===== src/rtl/ac_alu_stage.sv =====
// ac_alu_stage: three-state (IDLE/EXEC/WRITE) accumulator ALU stage feeding an AC register.
// In: CLK, CLR (async high), START, OP[3:0], AC_IN, DR_IN. Out: Data, LD, INC, E, BUSY, DONE, ERR.
module ac_alu_stage #(
  parameter int WIDTH = 8
) (
  input  logic             CLK,
  input  logic             CLR,
  input  logic             START,
  input  logic [3:0]       OP,
  input  logic [WIDTH-1:0] AC_IN,
  input  logic [WIDTH-1:0] DR_IN,
  output logic [WIDTH-1:0] Data,
  output logic             LD,
  output logic             INC,
  output logic             E,
  output logic             BUSY,
  output logic             DONE,
  output logic             ERR
);
  typedef enum logic [1:0] {IDLE, EXEC, WRITE} state_t;
  state_t state_q, state_d;
  logic [3:0] op_q, op_d;
  logic [WIDTH-1:0] a_q, a_d, d_q, d_d, data_q, data_d, res;
  logic e_op_q, e_op_d, e_q, e_d, ld_q, ld_d, inc_q, inc_d;
  logic busy_q, busy_d, done_q, done_d, err_q, err_d, e_nx, e_upd;
  always_comb begin
    res  = '0;
    e_nx = e_op_q;
    case (op_q)
      4'd0: res = a_q & d_q;
      4'd1: {e_nx, res} = {1'b0, a_q} + {1'b0, d_q};
      4'd2: res = d_q;
      4'd4: res = ~a_q;
      4'd5: {res, e_nx} = {e_op_q, a_q};
      4'd6: {e_nx, res} = {a_q, e_op_q};
      4'd8: e_nx = 1'b0;
      4'd9: e_nx = ~e_op_q;
      default: res = '0;
    endcase
  end
  assign e_upd = (op_q == 4'd1) | (op_q == 4'd5) | (op_q == 4'd6) | (op_q == 4'd8) | (op_q == 4'd9);
  always_comb begin
    state_d = state_q;
    op_d    = op_q;
    a_d     = a_q;
    d_d     = d_q;
    e_op_d  = e_op_q;
    data_d  = data_q;
    e_d     = e_q;
    busy_d  = busy_q;
    ld_d    = 1'b0;
    inc_d   = 1'b0;
    done_d  = 1'b0;
    err_d   = 1'b0;
    case (state_q)
      IDLE: if (START) begin
        state_d = EXEC;
        op_d    = OP;
        a_d     = AC_IN;
        d_d     = DR_IN;
        e_op_d  = e_q;
        busy_d  = 1'b1;
      end
      EXEC: begin
        state_d = WRITE;
        ld_d    = op_q <= 4'd6;
        inc_d   = op_q == 4'd7;
        err_d   = op_q > 4'd9;
        done_d  = 1'b1;
        data_d  = op_q <= 4'd6 ? res : data_q;
      end
      WRITE: begin
        state_d = IDLE;
        busy_d  = 1'b0;
        e_d     = e_upd ? e_nx : e_q;
      end
      default: state_d = IDLE;
    endcase
  end
  always_ff @(posedge CLK or posedge CLR) begin
    if (CLR) begin
      state_q <= IDLE;
      op_q    <= '0;
      a_q     <= '0;
      d_q     <= '0;
      e_op_q  <= 1'b0;
      data_q  <= '0;
      e_q     <= 1'b0;
      busy_q  <= 1'b0;
      ld_q    <= 1'b0;
      inc_q   <= 1'b0;
      done_q  <= 1'b0;
      err_q   <= 1'b0;
    end else begin
      state_q <= state_d;
      op_q    <= op_d;
      a_q     <= a_d;
      d_q     <= d_d;
      e_op_q  <= e_op_d;
      data_q  <= data_d;
      e_q     <= e_d;
      busy_q  <= busy_d;
      ld_q    <= ld_d;
      inc_q   <= inc_d;
      done_q  <= done_d;
      err_q   <= err_d;
    end
  end
  assign Data = data_q;
  assign LD   = ld_q;
  assign INC  = inc_q;
  assign E    = e_q;
  assign BUSY = busy_q;
  assign DONE = done_q;
  assign ERR  = err_q;
endmodule

===== config.mk =====
export PLATFORM = asap7
export DESIGN_NAME = ac_alu_stage
export DESIGN_NICKNAME = d
export VERILOG_FILES = /design/src/rtl/ac_alu_stage.sv
export SDC_FILE = /design/constraint.sdc
export NUM_CORES = 1
export LEC_CHECK = 0
export ABC_AREA = 1
export BUFFER_PORTS_ARGS = -buffer_cell BUFx4_ASAP7_75t_R
export CAP_MARGIN = 20
export CORE_ASPECT_RATIO = 0.9
export CORE_MARGIN = 1
export CORE_UTILIZATION = 50
export CORNER = TC
export DETAILED_ROUTE_END_ITERATION = 10
export PLACE_DENSITY = 0.72
export SETUP_SLACK_MARGIN = 2.0
export SYNTH_ARGS = -nofsm -noshare
export SYNTH_HDL_FRONTEND = slang
export SYNTH_SLANG_ARGS = --single-unit

===== constraint.sdc =====
# times in ps, capacitances in fF
create_clock -name CLK -period 609 [get_ports CLK]
set_input_delay 60.9 -clock CLK [delete_from_list [all_inputs] [get_ports CLK]]
set_output_delay 60.9 -clock CLK [all_outputs]
set_load 1 [all_outputs]

* After elaboration in Yosys (flattened, before gate mapping) *
Cells that the tools add are included.

operators by class
  add/sub/neg operators = 1
  order comparisons = 2
  eq/ne operators = 11
  mux-type cells = 10
  bitwise logic cells = 7
  reduce and logical (&&, ||, !) cells = 7

operators with widths
  cell                                                 count
  case mux 8 bit (6 select lines)                      1
  equality test 4 x 3 -> 1 bit, second input constant  4
  adder 8 x 8 -> 9 bit                                 1
  AND 8 bit                                            1
  equality test 4 bit, second input constant           2
  NOT 8 bit                                            1
  AND reduction 2 bit                                  4
  2-to-1 mux 1 bit                                     5
  case mux 1 bit (5 select lines)                      1
  equality test 4 x 1 -> 1 bit, second input constant  1
  equality test 4 x 2 -> 1 bit, second input constant  1
  > comparator 4 bit, second input constant            1
  <= comparator 4 x 3 -> 1 bit, second input constant  1
  zero test 4 bit                                      1
  OR 1 bit                                             4
  case mux 2 bit (2 select lines)                      1
  equality test 2 x 1 -> 1 bit, second input constant  1
  equality test 2 bit, second input constant           1
  zero test 2 bit                                      1
  2-to-1 mux 2 bit                                     1
  != test 2 bit, second input constant                 1
  case mux 1 bit (2 select lines)                      1
  nonzero test 2 bit                                   1
  NOT 1 bit                                            1

word-level totals
  register bits after elaboration = 37
  bits of input ports = 23
  output and inout bits = 14
  word-level logic and storage cells = 50

* Logic depth before layout (Yosys ltp) *
Gate-level depths: netlist (run 1).

  word-level depth = 6
  gate-level depth with buffers = 8
  depth with buffers taken out = 7

* Worst setup path before layout (run 1) *
Ideal clock, no wire load.

  kind = register to register
  from = reg a_q[1]
  to = reg data_q[6], in the netlist Data[6]
  arrival = 240.6 ps
  required time = 586.3 ps
  setup slack = 345.7 ps
  stages on the path, launching flop included = 8
  clock period less this slack = 263.3 ps
  cell sequence = DFFASRHQNx1 -> INVx1 -> FAx1 -> NOR3x1 -> OAI21x1 -> AND2x2 -> OAI21x1 -> AOI21x1

between the ends
  longest elaborated chain between the ends = 2

ends and longest elaborated chain
  item                             RTL line  source
  start, declared                  23        logic [WIDTH-1:0] a_q, a_d, d_q, d_d, data_q, data_d, res;
  start signal, assigned           84        a_q <= '0;
  start signal, assigned           97        a_q <= a_d;
  adder 8 x 8 -> 9 bit             31        4'd1: {e_nx, res} = {1'b0, a_q} + {1'b0, d_q};
  case mux 8 bit (6 select lines)  29        case (op_q)
  end signal, assigned             100       data_q <= data_d;
  end, declared                    23

No other way between the ends.
A chain may end at the register's enable or synchronous reset.

* Worst setup path in the final report (run 1) *
Same ends and word-level chain as after synthesis.

==> results of run 1 <==
[cells in the mapped netlist]
library cell	number	area, um^2
AO22x1	1	0.131
BUFx2	5	0.365
INVx2	4	0.233
XOR2x2	5	0.802
NAND2x2	2	0.292
AND2x4	2	0.292
AND2x2	15	1.31
INVx1	37	1.62
AOI211x1	3	0.525
NOR3x1	2	0.321
AO32x1	1	0.117
OAI21x1	10	1.17
BUFx6f	8	1.17
AO21x1	28	2.45
NOR2x1	36	3.15
FAx1	1	0.204
NOR2x2	6	0.875
AND3x1	14	1.22
XOR2x1	2	0.350
INVx3	2	0.146
BUFx3	1	0.0875
OA211x2	1	0.117
TIEHIx1	1	0.0437
OA21x2	6	0.612
XNOR2x2	2	0.321
NAND2x1	20	1.75
DFFASRHQNx1	37	14.0
BUFx4f	1	0.117
AOI22x1	11	1.60
AOI21x1	15	1.75
OR3x1	4	0.350
AND4x1	1	0.102
[area by class of cell]
cell class / count / area (um^2)
Fill cell: 418 / 29.8
Multi-Input combinational cell: 188 / 19.8
Sequential cell: 37 / 14.0
Timing Repair Buffer: 38 / 3.85
Inverter: 43 / 2.00
Tap cell: 60 / 1.75
Tie cell: 37 / 1.62
Clock buffer: 6 / 0.437
Clock inverter: 2 / 0.175
[through the flow]
step	worst slack, ps	instances	utilization	instance area [um^2]
5_1_grt	305	411	0.594	43.7
3_3_place_gp	324	403	0.586	43.1
2_1_floorplan	346	320	-	39.2
3_5_place_dp	323	403	0.586	43.1
4_1_cts	318	411	0.594	43.7
6_report	320	411	0.594	43.7
[sequential cells by signal, summed over array words and instances (netlist names)]
name     cells
state_q      2
INC          1
DONE         1
LD           1
Data         8
ERR          1
e_op_q       1
E            1
op_q         4
d_q          8
BUSY         1
a_q          8
[worst max-delay path, cell delays in order (launching register included)]
cell	delay (ps)
DFFASRHQNx1	88
INVx1	33
FAx1	41
NOR3x1	33
OAI21x1	27
AND2x2	27
OAI21x1	10
AOI21x1	14
[power groups by stage]
| stage | sequential (mW) | combinational, mW | clock, mW |
|---|---|---|---|
| 6_report | 0.122 | 0.170 | 0.0371 |
| 5_1_grt | 0.124 | 0.179 | 0.0401 |
| 3_5_place_dp | 0.124 | 0.170 | 0 |
| 4_1_cts | 0.122 | 0.170 | 0.0379 |
| 2_1_floorplan | 0.112 | 0.158 | 0 |
| 3_3_place_gp | 0.124 | 0.169 | 0 |
[per-layer routing]
| metal | vias up | global-route usage | wire length, um |
|---|---|---|---|
| M7 | - | 0 | 0 |
| M6 | 0 | 0 | 0 |
| M5 | 0 | 0.0179 | 17 |
| M4 | 19 | 0.0224 | 56 |
| M3 | 130 | 0.136 | 287 |
| M2 | 1327 | 0.182 | 265 |
| M1 | 999 | - | - |
[worst max path at each step]
stage	end	cells past startpoint	slack, ps	from
floorplan	Data[6]$_DFFE_PP0P_	7	346	a_q[1]$_DFFE_PP0P_
CTS	Data[6]$_DFFE_PP0P_	7	318	a_q[1]$_DFFE_PP0P_
global placement	Data[6]$_DFFE_PP0P_	7	324	a_q[1]$_DFFE_PP0P_
finish	Data[6]$_DFFE_PP0P_	7	320	a_q[1]$_DFFE_PP0P_
detailed placement	Data[6]$_DFFE_PP0P_	7	323	a_q[1]$_DFFE_PP0P_
global route	Data[6]$_DFFE_PP0P_	7	305	a_q[1]$_DFFE_PP0P_
[cells in the final DEF, fill, tap and decap left out, types with 3 or more instances in the layout]
cell | Yosys | routed
AND2x2 | 15 | 15
AND3x1 | 14 | 14
AO21x1 | 28 | 28
AOI211x1 | 3 | 3
AOI21x1 | 15 | 15
AOI22x1 | 11 | 11
BUFx2 | 5 | 6
BUFx4 | 0 | 36
DFFASRHQNx1 | 37 | 37
INVx1 | 37 | 37
INVx2 | 4 | 4
INVx3 | 2 | 3
NAND2x1 | 20 | 20
NOR2x1 | 36 | 36
NOR2x2 | 6 | 6
OA21x2 | 6 | 6
OAI21x1 | 10 | 10
OR3x1 | 4 | 4
TIEHIx1 | 1 | 37
XOR2x2 | 5 | 5
[cells by family after synthesis]
logic type | synth area share
and+or+nand+nor | 0.257
AOI/OAI and AO/OA | 0.225
buffers and inverters | 0.0992
DFF | 0.373
xor gates and xnor gates | 0.0391
adders and majority gates | 0.00543
other | 0.00116
==> run_results.csv, run 1 <==
group,metric,value,unit
logic_synthesis,synth-warning-count,1,
cts,cts_hold_buffers,0,
timing,slew_violations,0,
min_path,holdPathStages,2,
pwr,internal_power,0.185,mW
logic_synthesis,synth.avg_cell_area,0.132,um^2
timing,finalClockSkew,4.66,ps
final_layout,drive_above_1_share,0.259,
pwr,clkPwrFrac,0.113,
outcome,status,"complete, no violations",
critical_path,required,646,ps
pwr,powerDensity,7520,nW/um^2
critical_path,r2r_slack,320,ps
cts,cts_tree,"done",
timing,rsz0062_at_grt,"no",
logic_synthesis,netlist_area,37.6,um^2
logic_synthesis,ys_ff_latch,37,
global_routing,grt_pass1_wl,1.07,mm
timing,slew_headroom,0.664,
critical_path,arrival,326,ps
pwr,switchingPower,0.143,mW
detailed_routing,post_drt_wl_per_cell,1.53,um
placement,io_buffers,36,
min_path,hold_path.class,"in2reg",
timing,tightest_slew,108,ps
min_path,worstHoldStart,"DR_IN[6]",
cts,cts_buffers,5,
global_routing,grt_usage,0.0734,
detailed_routing,vias,2475,
critical_path,cp-start-kind,"flip-flop",
cts,cts_max_level,2,
pwr,fin_total_pwr,0.328,mW
cts,clock_latency,53,ps
final_layout,synthToLayoutAreaGrowth,16.1,%
cts,ctsResizeCount,0,
floorplanning,die_h,10.2,um
logic_synthesis,synth.distinct_cells,32,
detailed_routing,routed_via_density,6.02,
placement,hpwl,490,um
pwr,switching_share,0.435,
floorplanning,die_area,114,um^2
detailed_routing,wl,627,um
pwr,power_frac_comb,0.517,
pwr,seq_power_share,0.370,
cts,cts_max_path_buffers,2,
timing,fin_crit_sh,0.475,
timing,fin_hold_ws,27.5,ps
timing,setup_tns,0,ps
detailed_routing,drt-initial-drc-count,62,
critical_path,r2r-end,"Data[6]$_DFFE_PP0P_",
detailed_routing,first_pass_iters,2,
placement,finalWeightedCongestion,0.545,
logic_synthesis,netlist_instances,284,
global_routing,grt-ovfl-total,0,
cts,clockRootBuffer,"BUFx2",
critical_path,critPathKind,"reg2reg",
pwr,peakVddDrop,1.88,mV
timing,max_freq,3.46,GHz
global_routing,grt_pass1_vias,2359,
floorplanning,die_w,11.1,um
logic_synthesis,ys_seq_area_frac,0.373,
detailed_routing,antenna_left,0,
global_routing,grt_max_degree,38,
cts,cts.clk_slew.worst_paths,38,ps
floorplanning,core_area,73.5,um^2
timing,finalSetupViolations,0,
floorplanning,rows,30,
final_layout,antenna_cells,0,
run,maxCapViolCount,0,
floorplanning,start_util,0.512,
critical_path,reg2reg_depth,7,
cts,cts_sinks,37,
min_path,whs_endpoint,"d_q[6]$_DFFE_PP0P_",
critical_path,end_kind,"flip-flop",
critical_path,crit_fanout,5,
pwr,power_leakage,29.2,nW
timing,final_hold_viol_count,0,
detailed_routing,post-route-drc-count,0,
critical_path,r2r-start,"a_q[1]$_DFFE_PP0P_",
floorplanning,io_pins,37,
timing,period_minus_slack,289,ps
cts,postCtsSetupRepairBufs,0,
final_layout,fin_nets,374,
No activity file was read; power rests on OpenSTA's default activity.
==> run 2, diff against run 1 <==
clock period = 295 ps   (was 609 ps; I/O delays follow)
==> run 2 against run 1 <==
Sequential power rose by 97%. Count of clock-buffer cells in the layout is 1 lower. Critical path type unchanged. Combinational power increased by 120%. Die area is the same. Critical endpoint is now Data[5]$_DFFE_PP0P_.
==> run_results.csv, run 2 (synthesis gave the netlist of run 1 again) <==
group,metric,value,unit
final_layout,synthToLayoutAreaGrowth,22.2,%
final_layout,multi_input_area,19.8,um^2
outcome,status,"complete, no violations",
critical_path,setup.worst_path.start,"op_q[1]$_DFFE_PP0P_",
cts,clock_latency,54,ps
min_path,holdPathStages,3,
timing,fin_crit_sh,0.920,
cts,cts.clk_slew.worst_paths,39,ps
critical_path,arrival,309,ps
detailed_routing,routed_via_density,5.91,
floorplanning,die_area,114,um^2
min_path,worstHoldStart,"START",
critical_path,r2r_slack,23,ps
min_path,hold_path.class,"in2reg",
final_layout,drive_above_1_share,0.316,
placement,post-place-ws,30.1,ps
detailed_routing,first_pass_iters,4,
timing,slew_violations,0,
final_layout,final_core_util,0.626,
timing,setup_tns,0,ps
final_layout,layout.area.seq,14.0,um^2
critical_path,crit_fanout,12,
placement,finalWeightedCongestion,0.578,
placement,io_buffers,36,
timing,max_freq,3.68,GHz
timing,tightest_slew,110,ps
global_routing,grt_max_degree,44,
timing,finalWorstSetupSlack,23.5,ps
floorplanning,core_area,73.5,um^2
global_routing,grt_pass1_wl,1.11,mm
cts,cts_buffers,5,
critical_path,end_kind,"flip-flop",
detailed_routing,vias,2599,
critical_path,required,333,ps
cts,postCtsSetupRepairBufs,0,
timing,rsz0062_at_grt,"no",
final_layout,antenna_cells,0,
placement,hpwl,511,um
floorplanning,rows,30,
critical_path,critPathKind,"reg2reg",
critical_path,r2r-start,"op_q[1]$_DFFE_PP0P_",
timing,period_minus_slack,272,ps
final_layout,fin_nets,403,
run,maxCapViolCount,0,
timing,slew_headroom,0.656,
detailed_routing,post_drt_wl_per_cell,1.47,um
timing,finalClockSkew,5.60,ps
floorplanning,die_w,11.1,um
critical_path,r2r-end,"Data[5]$_DFFE_PP0P_",
critical_path,crit_end,"Data[5]$_DFFE_PP0P_",
floorplanning,die_h,10.2,um
global_routing,grt_usage,0.0754,
detailed_routing,wl,647,um
timing,finalSetupViolations,0,
global_routing,grt-ovfl-total,0,
floorplanning,io_pins,37,
final_layout,nFillCells,388,
critical_path,cp-start-kind,"flip-flop",
global_routing,grt_pass1_vias,2455,
pwr,power_leakage,31.7,nW
detailed_routing,post-route-drc-count,0,
pwr,peakVddDrop,3.60,mV
floorplanning,start_util,0.512,
timing,fin_hold_ws,10.4,ps
cts,ctsResizeCount,0,
critical_path,reg2reg_depth,6,
cts,cts_sinks,37,
cts,clockRootBuffer,"BUFx2",
timing,final_hold_viol_count,0,
cts,cts_tree,"done",
detailed_routing,drt-initial-drc-count,31,
detailed_routing,antenna_left,0,
final_layout,final_cell_mix,"37 x DFFASRHQNx1, 37 x TIEHIx1, 37 x INVx1, 36 x NOR2x1, 36 x BUFx4",
pwr,powerDensity,15200,nW/um^2
cts,cts_max_level,2,
cts,cts_max_path_buffers,2,
[run 2: changes by cell type in the layout (fill, tap and decap cells not counted)]
cell,change
BUFx3,+8
BUFx6f,+1
INVx4,+1
BUFx2,+19
[run 2: where the power goes]
| part | internal, mW | switching (mW) |
|---|---|---|
| Clock | 0.0226 | 0.0549 |
| Sequential | 0.189 | 0.0512 |
| Combinational | 0.184 | 0.196 |
[run 2: critical path, cell delays in order, from the launching register on]
cell,delay (ps)
DFFASRHQNx1,99
OR3x1,47
NAND2x2,34
INVx3,19
OA21x2,22
AND3x1,17
AOI21x1,11
[run 2: worst min-delay path by stage]
stage | endpoint | slack, ps
4_1_cts | BUSY$_DFFE_PP0P_ | 8
2_1_floorplan | a_q[4]$_DFFE_PP0P_ | 37
3_3_place_gp | Data[2]$_DFFE_PP0P_ | 60
6_report | BUSY$_DFFE_PP0P_ | 10
3_5_place_dp | Data[2]$_DFFE_PP0P_ | 60
5_1_grt | BUSY$_DFFE_PP0P_ | 6
[run 2: final cells by class]
cell class / count / share of cell area
clock buffers: 5 / 0.00793
clock inverters: 3 / 0.00571
inverters: 43 / 0.0434
multi-input cells: 188 / 0.431
flip-flops and latches: 37 / 0.305
well taps: 60 / 0.0380
tie cells: 37 / 0.0352
repair buffers: 67 / 0.134
[run 2: repair_timing]
item	CTS	global route
hold buffers	20	0
hold endpoints to repair	20	0
endpoints found under the setup margin	0	0
[run 2: per-layer routing]
layer | part of all wire | GRT usage | wire length, um
M3 | 0.47 | 0.146 | 305
M4 | 0.087 | 0.0192 | 56
M2 | 0.41 | 0.182 | 264
M7 | 0 | 0 | 0
M5 | 0.031 | 0.0206 | 20
M6 | 0 | 0 | 0
[run 2: through the flow]
stage          power (mW)  instance area (um^2)  instances
2_1_floorplan       0.557                  39.2        320
3_3_place_gp        0.617                  43.9        412
3_5_place_dp        0.621                  43.9        412
4_1_cts             0.700                  46.0        440
5_1_grt             0.726                  46.0        440
6_report            0.697                  46.0        440
